[src/rtl/wall_row_buffer_if.sv]
// Tracer-to-buffer push channel: valid/ready handshake carrying one traced
// row result, plus the row index the tracer should compute next.
interface wall_row_buffer_if #(
  parameter int SIZE_W = 11
);
  logic              in_valid;
  logic              in_ready;
  logic [SIZE_W-1:0] in_size;
  logic              in_side;
  logic [9:0]        next_row;

  modport master (output in_valid, in_size, in_side, input in_ready, next_row);
  modport slave  (input in_valid, in_size, in_side, output in_ready, next_row);
endinterface

[src/rtl/wall_row_buffer.sv]
// Double-buffered per-row wall trace store: a stage slot filled by the tracer
// and an active slot swapped in at each line start and held for the whole line.
module wall_row_buffer #(
  parameter int ROWS   = 480,
  parameter int SIZE_W = 11
) (
  input  logic                clk,
  input  logic                reset_n,
  input  logic                frame_start,
  input  logic                line_start,
  wall_row_buffer_if.slave    push,
  output logic [SIZE_W-1:0]   size,
  output logic                side,
  output logic                active_valid,
  output logic                underrun,
  output logic [7:0]          underrun_count,
  input  logic                clear_underrun
);
  localparam int CW = $clog2(ROWS + 1);

  typedef struct packed {
    logic              side;
    logic [SIZE_W-1:0] size;
  } row_t;

  row_t          stg_q, stg_d, act_q, act_d, in_row;
  logic          stg_valid_q, stg_valid_d;
  logic          active_valid_q, active_valid_d;
  logic [CW-1:0] push_left_q, push_left_d;
  logic [CW-1:0] lines_left_q, lines_left_d;
  logic [9:0]    next_row_q, next_row_d;
  logic          underrun_q, underrun_d;
  logic [7:0]    underrun_count_q, underrun_count_d;
  logic          accept, ur_event;

  assign in_row        = '{side: push.in_side, size: push.in_size};
  assign push.in_ready = ~stg_valid_q & (push_left_q != '0);
  assign push.next_row = next_row_q;
  // A push coinciding with frame_start belongs to the old frame and is dropped.
  assign accept        = push.in_valid & push.in_ready & ~frame_start;

  assign size           = act_q.size;
  assign side           = act_q.side;
  assign active_valid   = active_valid_q;
  assign underrun       = underrun_q;
  assign underrun_count = underrun_count_q;

  always_comb begin
    stg_d            = stg_q;
    stg_valid_d      = stg_valid_q;
    act_d            = act_q;
    active_valid_d   = active_valid_q;
    push_left_d      = push_left_q;
    lines_left_d     = lines_left_q;
    next_row_d       = next_row_q;
    underrun_d       = underrun_q;
    underrun_count_d = underrun_count_q;
    ur_event         = 1'b0;

    if (frame_start) begin
      stg_valid_d    = 1'b0;
      active_valid_d = 1'b0;
      push_left_d    = CW'(ROWS);
      lines_left_d   = CW'(ROWS);
      next_row_d     = '0;
    end else begin
      if (accept) begin
        stg_d       = in_row;
        stg_valid_d = 1'b1;
        push_left_d = push_left_q - CW'(1);
        // Last push of the frame leaves next_row parked on ROWS-1.
        if (push_left_q != CW'(1)) next_row_d = next_row_q + 10'd1;
      end
      if (line_start) begin
        active_valid_d = 1'b0;
        if (lines_left_q != '0) begin
          lines_left_d = lines_left_q - CW'(1);
          if (stg_valid_q) begin
            act_d          = stg_q;
            active_valid_d = 1'b1;
            stg_valid_d    = 1'b0;
          end else if (accept) begin
            act_d          = in_row;
            active_valid_d = 1'b1;
            stg_valid_d    = 1'b0;
          end else begin
            ur_event = 1'b1;
          end
        end
      end
    end

    if (clear_underrun) begin
      underrun_d       = 1'b0;
      underrun_count_d = '0;
    end
    if (ur_event) begin
      underrun_d = 1'b1;
      if (underrun_count_d != 8'hFF) underrun_count_d = underrun_count_d + 8'd1;
    end
  end

  always_ff @(posedge clk or negedge reset_n) begin
    if (!reset_n) begin
      stg_q            <= '0;
      stg_valid_q      <= 1'b0;
      act_q            <= '0;
      active_valid_q   <= 1'b0;
      push_left_q      <= '0;
      lines_left_q     <= '0;
      next_row_q       <= '0;
      underrun_q       <= 1'b0;
      underrun_count_q <= '0;
    end else begin
      stg_q            <= stg_d;
      stg_valid_q      <= stg_valid_d;
      act_q            <= act_d;
      active_valid_q   <= active_valid_d;
      push_left_q      <= push_left_d;
      lines_left_q     <= lines_left_d;
      next_row_q       <= next_row_d;
      underrun_q       <= underrun_d;
      underrun_count_q <= underrun_count_d;
    end
  end
endmodule

[src/flat_wrapper.sv]
// flat-port wrapper written by rule: the top's interface ports become plain ports
module wall_row_buffer_flat 
#(
  parameter int ROWS   = 480,
  parameter int SIZE_W = 11
)
  (clk, reset_n, frame_start, line_start, size, side, active_valid, underrun, underrun_count, clear_underrun, push_in_valid, push_in_size, push_in_side, push_in_ready, push_next_row);
  wall_row_buffer_if #(.SIZE_W(SIZE_W)) push_i ();
  input  logic clk;
  input  logic reset_n;
  input  logic frame_start;
  input  logic line_start;
  output logic [SIZE_W-1:0] size;
  output logic side;
  output logic active_valid;
  output logic underrun;
  output logic [7:0] underrun_count;
  input  logic clear_underrun;
  input wire logic [$bits(push_i.in_valid)-1:0] push_in_valid;
  input wire logic [$bits(push_i.in_size)-1:0] push_in_size;
  input wire logic [$bits(push_i.in_side)-1:0] push_in_side;
  output wire logic [$bits(push_i.in_ready)-1:0] push_in_ready;
  output wire logic [$bits(push_i.next_row)-1:0] push_next_row;
  assign push_i.in_valid = push_in_valid;
  assign push_i.in_size = push_in_size;
  assign push_i.in_side = push_in_side;
  assign push_in_ready = push_i.in_ready;
  assign push_next_row = push_i.next_row;
  wall_row_buffer #(.ROWS(ROWS), .SIZE_W(SIZE_W)) u_core (.clk(clk), .reset_n(reset_n), .frame_start(frame_start), .line_start(line_start), .push(push_i), .size(size), .side(side), .active_valid(active_valid), .underrun(underrun), .underrun_count(underrun_count), .clear_underrun(clear_underrun));
endmodule
[config.mk]
export PLATFORM = asap7
export DESIGN_NAME = wall_row_buffer_flat
export DESIGN_NICKNAME = d
export VERILOG_FILES = /design/src/rtl/wall_row_buffer_if.sv /design/src/rtl/wall_row_buffer.sv /design/src/flat_wrapper.sv
export SDC_FILE = /design/constraint.sdc
export NUM_CORES = 1
export LEC_CHECK = 0
export ABC_AREA = 1
export BUFFER_PORTS_ARGS = -buffer_cell BUFx2_ASAP7_75t_R
export CAP_MARGIN = 20
export CORE_MARGIN = 1
export CORE_UTILIZATION = 35
export CORNER = WC
export DETAILED_ROUTE_END_ITERATION = 16
export GPL_TIMING_DRIVEN = 0
export PLACE_DENSITY = 0.61
export SKIP_CTS_REPAIR_TIMING = 1
export SLEW_MARGIN = 15
export SYNTH_ARGS = -nofsm -noshare
export SYNTH_HDL_FRONTEND = slang
export SYNTH_SLANG_ARGS = --single-unit
export TNS_END_PERCENT = 20
[constraint.sdc]
# times in ps, capacitances in fF
create_clock -name clk -period 453 [get_ports clk]
set_clock_uncertainty 10 [all_clocks]
set_input_delay 90.6 -clock clk [delete_from_list [all_inputs] [get_ports clk]]
set_output_delay 90.6 -clock clk [all_outputs]
set_load 5 [all_outputs]
==> results.md, run 1 <==
• finished, violations left — outcome
• setup timing — violations in the final reports
• 104.5 ps — slew of the pin with the lowest slew margin
• 419 um — sum of routed wire segments on M2
• BUFx2_ASAP7_75t_R — most common library cell in the layout ignoring fill and taps
• 3 — H-tree Lvls
• -33 ps — register-to-register setup slack
• 0.3754 — switch share
• 81 um — Routed M4 length
• 1.643 um — routed wirelength normalized by instance count
• 579 — NumNets Final
• 548 um — total length of routed M3 wires
• 0 — max capacitance violation total
• 1 — critical path buffer and inverter count
• 0.06486 — total track usage
• 28.45 um^2 — area occupied by multi-input gates
• 10 — maximum fanout along the worst path
• 115 ps — Crit path largest cell delay
• done — TritonCTS clock tree
• 69.88 um^2 — post-layout instance area
• 0.4472 — post-layout util
• true — unrepaired setup endpoints after global routing
• 23.88 um^2 — register area
• 77 — initial detailed-routing violation count
• 14.66 um — Die Width
• 415 — number of instances in the synthesized netlist
• 0 — remaining antenna violation count
• -33.33 ps — fin worst setup slack
• 0.1352 um^2 — average cell area after synthesis
• u_core.push_left_q[1] — worst reg2reg path startpoint
• 50 — IO Port Bufs
• 0 — Final Max Tran Viols
• 4912 mW/mm^2 — total power per unit cell area
• 92 ps — insertion delay of the later-clocked pin in the worst-skew pair
• 51 — number of top-level design ports
• 0.3589 — starting density of the core
• 0 — GRT overflow
• 505 ps — CP required
• u_core.size[10] — Worst setup endpoint
• 63 — synthesis-stage register bit count
• 63 — clock sink total
• u_core.size[10] — RR Endpoint
• 2 — Detailed Routing Iterations Pass 1
• DFFASRHQNx1_ASAP7_75t_R — Slowest-stage cell, CP
• NAND2x2 > NOR2x1 > NAND3x1 > AOI21x1 > NOR2x2 > NAND2x2 > BUFx4f > NAND2x1 > NAND2x1 — cells along the critical path
• 28 — Synth cell types
• 0.283 — clock network power share
• 56.09 um^2 — post-synthesis cell area
• 0.6733 — Worst slew margin
• 25 — number of failing setup endpoints in the final timing report
• BUFx4_ASAP7_75t_R — root buffer cell
• M5 — top metal layer carrying routed signals
• 1780 um — wire length of the first global-routing pass
• 866 — count of filler cells inserted in the layout
• 9 — cts bufs inserted
• 0.381 — portion of total power attributed to sequential cells
• 0.6980 uW — leakage power
• 9 — number of cell instances on the worst register-to-register path
• 0.336 — relative contribution of combinational cells to total power
• 156.3 um^2 — placeable core area
• 213.7 uW — P_int
• 31 ps — clock-pin slew on the worst setup and hold paths
• 0 — DRC Markers
• 128.9 uW — net switching power figure
• 65.74 um^2 — cell area after placement
• 799.7 um — HPWL Detailed
• 0.001216 V — maximum resistive drop on vdd
• simple AND/OR/NAND/NOR gates — Crit path max-delay family
• 1081 um — final WL
• 46 — FP Rows
• 3,747 — number of global-route vias before repair
• 486.3 ps — post-layout minimum cycle time
• 2 — number of buffers between clock root and the deepest sink
• 2056 MHz — max frequency
• BUFx2_ASAP7_75t_R, DFFASRHQNx1_ASAP7_75t_R, TIEHIx1_ASAP7_75t_R — commonest cells after routing, fill and taps aside
• flop — type of element capturing the critical path
• 0 — diodes inserted
• 1 — count of synthesis-stage warnings from yosys
• 214.9 um^2 — Die ar.
• 539 ps — arrival time at the worst endpoint
• 29 — pin count of the biggest net entering global routing
• flop to flop — category of the critical setup timing path
• primary input to asynchronous set/reset pin — worst min-delay path class
• 9 — WP depth
• u_core.push_left_q[1] — start point of the critical path
• 14.66 um — die boundary height
• 3,940 — number of vias after detailed routing
• 0.4258 — Seq/Total Area, Yosys
• 5.988 — mean number of vias per cell
• 0 — number of hold-slack violations in the final timing report
• 1.074 — period utilisation layout
• 0.2509 — layout cell share with drive strength beyond 1
• 24.59% — area grow syn2layout
• flop — Worst setup SP type
• -609.1 ps — sum of negative setup slack
• 0.5416 — final weighted congestion in routability-driven placement
## layout make-up
type	count	area share
Buffer	17	0.02525
Clock buffer	14	0.02316
Clock inverter	2	0.002086
Inverter	57	0.03589
Multi-Input combinational cell	277	0.4071
Sequential cell	63	0.3417
Tap cell	92	0.03839
Tie cell	63	0.03943
Timing Repair Buffer	73	0.08700
## stage by stage
step | instances | power [uW] | worst slack, ps | hold WS, ps
floorplan | 477 | 217.6 | -13.47 | 52.35
global placement | 619 | 239.9 | -71.89 | 69.71
detailed placement | 621 | 242.3 | -72.19 | 73.60
CTS | 637 | 340.1 | -60.90 | -6.959
global route | 658 | 357.7 | -54.01 | 9.864
finish | 658 | 343.3 | -33.33 | 17.83
## power groups by stage
stage / clock network, uW / logic [uW] / registers, uW
global placement: 0 / 106 / 133
CTS: 99.9 / 109 / 131
finish: 97.3 / 115 / 131
detailed placement: 0 / 109 / 134
floorplan: 0 / 85.5 / 132
global route: 105 / 121 / 132
## registers in the layout, indices dropped and copies added, names as in the netlist
| register | count |
|---|---|
| u_core.underrun | 1 |
| u_core.side | 1 |
| u_core.size | 11 |
| u_core.lines_left_q | 9 |
| u_core.active_valid | 1 |
| u_core.underrun_count | 8 |
| u_core.push.next_row | 10 |
| u_core.push_left_q | 9 |
| u_core.stg_valid_q | 1 |
| u_core.stg_q | 12 |
## worst min path at each step
stage                            from                       end  cells past startpoint
2_1_floorplan                 reset_n       u_core.active_valid                      0
3_3_place_gp   u_core.lines_left_q[7]    u_core.lines_left_q[7]                      1
3_5_place_dp   u_core.lines_left_q[7]    u_core.lines_left_q[7]                      1
4_1_cts                       reset_n  u_core.underrun_count[4]                      1
5_1_grt                       reset_n            u_core.size[7]                      2
6_report                      reset_n            u_core.size[7]                      2
## cells in the mapped netlist
library cell              n  share of area
OR3x1_ASAP7_75t_R         9          0.014
AO21x1_ASAP7_75t_R       48          0.075
AOI21x1_ASAP7_75t_R      15          0.031
AND3x1_ASAP7_75t_R        6         0.0094
NAND2x2_ASAP7_75t_R       5          0.013
OA21x2_ASAP7_75t_R        3         0.0055
OR2x2_ASAP7_75t_R         1         0.0016
OAI21x1_ASAP7_75t_R      37          0.077
BUFx4f_ASAP7_75t_R        1         0.0021
OR4x1_ASAP7_75t_R         1         0.0018
INVx1_ASAP7_75t_R        56          0.044
NOR2x2_ASAP7_75t_R        2         0.0052
XOR2x2_ASAP7_75t_R        5          0.014
BUFx2_ASAP7_75t_R        13          0.017
OA22x2_ASAP7_75t_R        1         0.0026
BUFx12f_ASAP7_75t_R       1         0.0047
NOR2x1_ASAP7_75t_R       50          0.078
NOR3x1_ASAP7_75t_R        1         0.0029
TIEHIx1_ASAP7_75t_R       1        0.00078
NAND3x1_ASAP7_75t_R      17          0.049
XNOR2x2_ASAP7_75t_R       1         0.0029
INVx2_ASAP7_75t_R         1         0.0010
BUFx3_ASAP7_75t_R         2         0.0031
NAND2x1_ASAP7_75t_R      60          0.094
AND2x2_ASAP7_75t_R       12          0.019
OAI22x1_ASAP7_75t_R       2         0.0052
AND4x1_ASAP7_75t_R        1         0.0018
DFFASRHQNx1_ASAP7_75t_R  63           0.43
## cells by family after synthesis
logic type	synth area share
AO/OA/AOI/OAI	0.1963
AND/OR/NAND/NOR	0.2885
other	0.0007798
XOR/XNOR	0.01716
buffers and inverters	0.07148
flip-flops	0.4258
## per-layer routing
layer  up-vias  GRT usage
M7           -          0
M5           0    0.01881
M4          33    0.02792
M3         174     0.1327
M2        2185     0.1373
M6           0          0
M1        1548          -
(Power assumes the default switching activity.)
==> run 2, diff against run 1 <==
CTS_BUF_LIST = BUFx4_ASAP7_75t_R BUFx8_ASAP7_75t_R   (was default)
==> run 2 against run 1 <==
  * The run still ends with setup timing unresolved
  * Combinational power hardly changed
  * Register-to-register slack about the same
  * Total power fell by 1.2%
  * Global-route usage is essentially flat
==> results.md, run 2 (same netlist as run 1, synthesis figures left out) <==
• finished, violations left — outcome
• setup timing — violations in the final reports
• 486.7 ps — post-layout minimum cycle time, +0.3566 ps
• flop — Worst setup SP type
• primary input to asynchronous set/reset pin — worst min-delay path class
• 0 — Final Max Tran Viols, unchanged
• true — unrepaired setup endpoints after global routing
• 2 — Detailed Routing Iterations Pass 1, unchanged
• 103.0 ps — slew of the pin with the lowest slew margin, -1.515 ps
• 0.340 — relative contribution of combinational cells to total power, +0.004
• 156.3 um^2 — placeable core area, unchanged
• 5.991 — mean number of vias per cell, about the same
• done — TritonCTS clock tree
• 0.06459 — total track usage, -0.0002658
• flop to flop — category of the critical setup timing path
• -616.0 ps — sum of negative setup slack, -6.830 ps
• BUFx2_ASAP7_75t_R — most common library cell in the layout ignoring fill and taps
• 539 ps — arrival time at the worst endpoint, about the same
• 420 um — sum of routed wire segments on M2, +0.24%
• 0.2509 — layout cell share with drive strength beyond 1, unchanged
• 9 — cts bufs inserted, unchanged
• 115 ps — Crit path largest cell delay, about the same
• 2 — number of buffers between clock root and the deepest sink, unchanged
• 46 — FP Rows, unchanged
• 0.3589 — starting density of the core, unchanged
• 76 — initial detailed-routing violation count, -1.3%
• flop — type of element capturing the critical path
• 1.074 — period utilisation layout, about the same
• -33.69 ps — fin worst setup slack, -0.3566 ps
• 1078 um — final WL, -0.28%
• 799.7 um — HPWL Detailed, unchanged
• 0.001225 V — maximum resistive drop on vdd, +0.75%
• 209.7 uW — P_int, -1.9%
• 0.386 — portion of total power attributed to sequential cells, +0.005
• 0 — GRT overflow, unchanged
• 50 — IO Port Bufs, unchanged
• 214.9 um^2 — Die ar., unchanged
• 0.274 — clock network power share, -0.009
• 14.66 um — Die Width, unchanged
• 24.44% — area grow syn2layout
• 0 — remaining antenna violation count, unchanged
• 505 ps — CP required, about the same
• 0.3794 — switch share, +0.003963
• 3,735 — number of global-route vias before repair, -0.32%
• 12 — flip-flop count of the largest register after layout, unchanged
• 29 — pin count of the biggest net entering global routing, unchanged
• u_core.stg_q — Reg with most FFs
• 544 um — total length of routed M3 wires, -0.73%
• NAND2x2 > NOR2x1 > NAND3x1 > AOI21x1 > NOR2x2 > NAND2x2 > BUFx4f > NAND2x1 > NAND2x1 — cells along the critical path
• 579 — NumNets Final, unchanged
• 0 — DRC Markers, unchanged
• 3 — H-tree Lvls, unchanged
• DFFASRHQNx1_ASAP7_75t_R — Slowest-stage cell, CP
• 10 — maximum fanout along the worst path, unchanged
• -72.19 ps — worst slack after detailed placement, unchanged
• 0 — number of hold-slack violations in the final timing report, unchanged
• 63 — clock sink total, unchanged
• 14.66 um — die boundary height, unchanged
• 128.6 uW — net switching power figure, -0.19%
• 4858 mW/mm^2 — total power per unit cell area, -1.1%
• 0 — diodes inserted, unchanged
• 0.4466 — post-layout util, -0.0005600
• 31 ps — clock-pin slew on the worst setup and hold paths, about the same
• 0.5416 — final weighted congestion in routability-driven placement, unchanged
• 92 ps — insertion delay of the later-clocked pin in the worst-skew pair, about the same
• 1771 um — wire length of the first global-routing pass, -0.51%
• 1.638 um — routed wirelength normalized by instance count, -0.28%
• 24 — number of failing setup endpoints in the final timing report, -4.0%
• 2055 MHz — max frequency, about the same
• 0 — max capacitance violation total, unchanged
• BUFx2_ASAP7_75t_R, DFFASRHQNx1_ASAP7_75t_R, TIEHIx1_ASAP7_75t_R — commonest cells after routing, fill and taps aside
• 3,942 — number of vias after detailed routing, +0.051%
• 0.6780 — Worst slew margin, +0.004735
• 82 um — Routed M4 length, +1.2%
• 51 — number of top-level design ports, unchanged
• BUFx4_ASAP7_75t_R — root buffer cell
• 0.6959 uW — leakage power, -0.30%
-- run 2: changes by cell type in the layout (fill, tap and decap cells not counted), sizes merged --
cell  delta
BUF      -1
INV      +1
-- run 2: worst max-delay path: cells and delay by family, from the launching register on --
| family | cells | cell delay, ps |
|---|---|---|
| compound gates | 1 | 39 |
| buf+inv | 1 | 53 |
| flops | 1 | 115 |
| simple gates | 7 | 235 |
-- run 2: area by class of cell --
class                      instances  area (um^2)
tie                               63        2.756
tap                               92        2.683
sequential                        63        23.88
buffer                            17        1.764
fill                             866        86.47
timing repair buffer              73        6.080
clock buffer                      13        1.473
multi-input combinational        277        28.45
inverter                          57        2.508
clock inverter                     3       0.2041
-- run 2: power groups by stage --
| stage | logic, uW | clock network, uW | registers, uW |
|---|---|---|---|
| floorplan | 85.5 | 0 | 132 |
| global placement | 106 | 0 | 133 |
| detailed placement | 109 | 0 | 134 |
| CTS | 109 | 95.8 | 131 |
| global route | 121 | 101 | 132 |
| finish | 115 | 93.0 | 131 |
-- run 2: final timing paths --
| check | to | cells past startpoint | from | slack [ps] |
|---|---|---|---|---|
| setup / recovery | u_core.size[10] | 9 | u_core.push_left_q[1] | -34 |
| hold / removal | u_core.size[7] | 2 | reset_n | 18 |
| setup reg to reg | u_core.size[10] | 9 | u_core.push_left_q[1] | -34 |
| hold reg to reg | u_core.lines_left_q[7] | 1 | u_core.lines_left_q[7] | 72 |
| max in group asynchronous | u_core.push_left_q[3] | 4 | reset_n | 283 |
| min in group clk | u_core.stg_q[10] | 2 | push_in_size[10] | 20 |
-- run 2: metrics by stage --
step           total power, uW  hold WS [ps]  instances  area [um^2]
2_1_floorplan            217.6         52.35        477        58.80
3_3_place_gp             239.9         69.71        619        65.13
3_5_place_dp             242.3         73.60        621        65.74
4_1_cts                  336.0        -6.847        637        67.42
5_1_grt                  353.8         9.772        658        69.79
6_report                 339.0         17.95        658        69.79
-- run 2: metal layers --
layer | GRT usage | up-vias | share of wire
M1 | - | 1548 | -
M2 | 0.1369 | 2191 | 0.39
M3 | 0.1318 | 170 | 0.50
M4 | 0.02792 | 33 | 0.076
M5 | 0.01881 | 0 | 0.030
M6 | 0 | 0 | 0
M7 | 0 | - | 0
==> run 3, diff against run 2 <==
PLACE_DENSITY = 0.59   (was 0.61)
clock period = 530 ps   (was 453 ps; I/O delays follow)
==> run 3 against run 2 <==
  * The flow now finishes without violations
  * Via count shrank 3.0%
  * Total power shrank 19%
  * Hold slack gained 8.7 ps
  * Sequential power shrank 15%
  * Critical path depth shrank 3
  * Register-to-register slack gained 54 ps
  * Clock-buffer cell count shrank 2
  * Utilization shrank 1.6 points
  * Critical endpoint is now push_in_ready
  * Design area shrank 3.5%
  * Flip-flop and latch count is the same
==> results.md, run 3 (same netlist as run 1, synthesis figures left out) <==
• BUFx2_ASAP7_75t_R, DFFASRHQNx1_ASAP7_75t_R, TIEHIx1_ASAP7_75t_R — commonest cells after routing, fill and taps aside
• u_core.stg_q — Reg with most FFs
• true — unrepaired setup endpoints after global routing
• 3,724 — number of global-route vias before repair, -0.29%
• 820 — count of filler cells inserted in the layout, -5.3%
• 0 — max capacitance violation total, unchanged
• 141.8 ps — slew of the pin with the lowest slew margin, +38.79 ps
• 14.66 um — Die Width, unchanged
• 0.5327 — final weighted congestion in routability-driven placement, -1.6%
• 0 — remaining antenna violation count, unchanged
• 51 — number of top-level design ports, unchanged
• 621 — dpl cells, unchanged
• 1.662 um — routed wirelength normalized by instance count, +1.5%
• 32 — pin count of the biggest net entering global routing, +10%
• 0.6434 uW — leakage power, -7.6%
• 0.2128 — layout cell share with drive strength beyond 1, -0.03804
• 63 — clock sink total, unchanged
• 561 — NumNets Final, -3.1%
• 12 — flip-flop count of the largest register after layout, unchanged
• 4 — maximum fanout along the worst path, -6
• 4072 mW/mm^2 — total power per unit cell area, -16%
• 14.66 um — die boundary height, unchanged
• 0.5568 — Worst slew margin, -0.1212
• flop to output port — category of the critical setup timing path
• 0 — diodes inserted, unchanged
• 407 ps — arrival time at the worst endpoint, -132 ps
• 90 ps — insertion delay of the later-clocked pin in the worst-skew pair, -2 ps
• 214.9 um^2 — Die ar., unchanged
• 98 — initial detailed-routing violation count, +29%
• u_core.push_left_q[4] — start point of the critical path
• BUFx2_ASAP7_75t_R — most common library cell in the layout ignoring fill and taps
• 0 — number of failing setup endpoints in the final timing report, -100%
• primary input to asynchronous set/reset pin — worst min-delay path class
• 0.3589 — starting density of the core, unchanged
• 6.812 ps — fin worst setup slack, +40.50 ps
• 3,824 — number of vias after detailed routing, -3.0%
• 0.06481 — total track usage, +0.0002221
• 637 — Final Instance Count excl. Fillers, -3.2%
• 46 — FP Rows, unchanged
• 414 ps — CP required, -91 ps
• finished, final reports clean — outcome
• 20.04% — area grow syn2layout
• 50 — IO Port Bufs, unchanged
• 274.2 uW — Overall Power, -19%
• 0 — Final Max Tran Viols, unchanged
• 31 ps — clock-pin slew on the worst setup and hold paths, about the same
• BUFx4_ASAP7_75t_R — root buffer cell
• -16.79 ps — worst slack after detailed placement, +55.41 ps
• 0 — GRT overflow, unchanged
• 0.001037 V — maximum resistive drop on vdd, -15%
• 2 — number of buffers between clock root and the deepest sink, unchanged
• u_core.push_left_q[1] — worst reg2reg path startpoint
• 1911 MHz — max frequency
• 3 — H-tree Lvls, unchanged
• output port — type of element capturing the critical path
• 9 — cts bufs inserted, unchanged
• 0 — DRC Markers, unchanged
• 0.9871 — period utilisation layout
• 4 — Detailed Routing Iterations Pass 1, +2
• flop — Worst setup SP type
• 156.3 um^2 — placeable core area, unchanged
• 1765 um — wire length of the first global-routing pass, -0.34%
• 0 — number of hold-slack violations in the final timing report, unchanged
• 6.003 — mean number of vias per cell, +0.20%
• 523.2 ps — post-layout minimum cycle time
• 1059 um — final WL, -1.8%
• 773.7 um — HPWL Detailed, -3.3%
• done — TritonCTS clock tree
## run 3: cell count changes in the layout (fill, tap and decap cells not counted), sizes merged
| cell | previous run | this run |
|---|---|---|
| INV | 60 | 59 |
| BUF | 103 | 83 |
## run 3: worst paths after layout
| path | endpoint | slack (ps) | cells past startpoint |
|---|---|---|---|
| min reg2reg | u_core.lines_left_q[7] | 69 | 1 |
| max | push_in_ready | 7 | 6 |
| max in group asynchronous | u_core.push.next_row[9] | 413 | 3 |
| max reg2reg | u_core.underrun | 20 | 8 |
| min in group clk | u_core.stg_q[9] | 37 | 2 |
| min | u_core.size[10] | 27 | 2 |
## run 3: final cells by class
type | instances | area, um^2 | share of cell area
well taps | 92 | 2.683 | 0.03984
clock inverters | 2 | 0.1166 | 0.001732
inverters | 57 | 2.508 | 0.03725
multi-input cells | 277 | 28.15 | 0.4181
plain buffers | 17 | 1.502 | 0.02230
clock buffers | 11 | 1.196 | 0.01776
tie cells | 63 | 2.756 | 0.04093
repair buffers | 55 | 4.534 | 0.06735
flip-flops and latches | 63 | 23.88 | 0.3547
## run 3: layer usage
metal,wire length [um],track usage
M2,446,0.1460
M6,0,0
M7,0,0
M3,507,0.1254
M4,63,0.01843
M5,41,0.02851
## run 3: power breakdown
part | switching (uW) | total, uW | internal (uW)
registers | 12.2 | 112 | 99.8
clock network | 37.0 | 69.2 | 32.2
logic | 56.7 | 92.8 | 35.6
total | 106 | 274 | 168
## run 3: worst max-delay path: stages, from the launching register on
cell                     delay [ps]
DFFASRHQNx1_ASAP7_75t_R         123
NAND2x2_ASAP7_75t_R              44
NOR2x2_ASAP7_75t_R               33
NAND2x2_ASAP7_75t_R              26
OAI21x1_ASAP7_75t_R              28
INVx1_ASAP7_75t_R                19
BUFx2_ASAP7_75t_R                43
## run 3: through the flow
step / hold slack [ps] / cell area (um^2) / TNS [ps] / util
2_1_floorplan: 67.49 / 58.80 / 0 / -
3_3_place_gp: 69.73 / 65.13 / -12.26 / 0.4168
3_5_place_dp: 70.85 / 65.80 / -20.90 / 0.4211
4_1_cts: -1.212 / 67.11 / -24.68 / 0.4295
5_1_grt: 18.45 / 67.33 / -18.67 / 0.4309
6_report: 26.61 / 67.33 / 0 / 0.4309
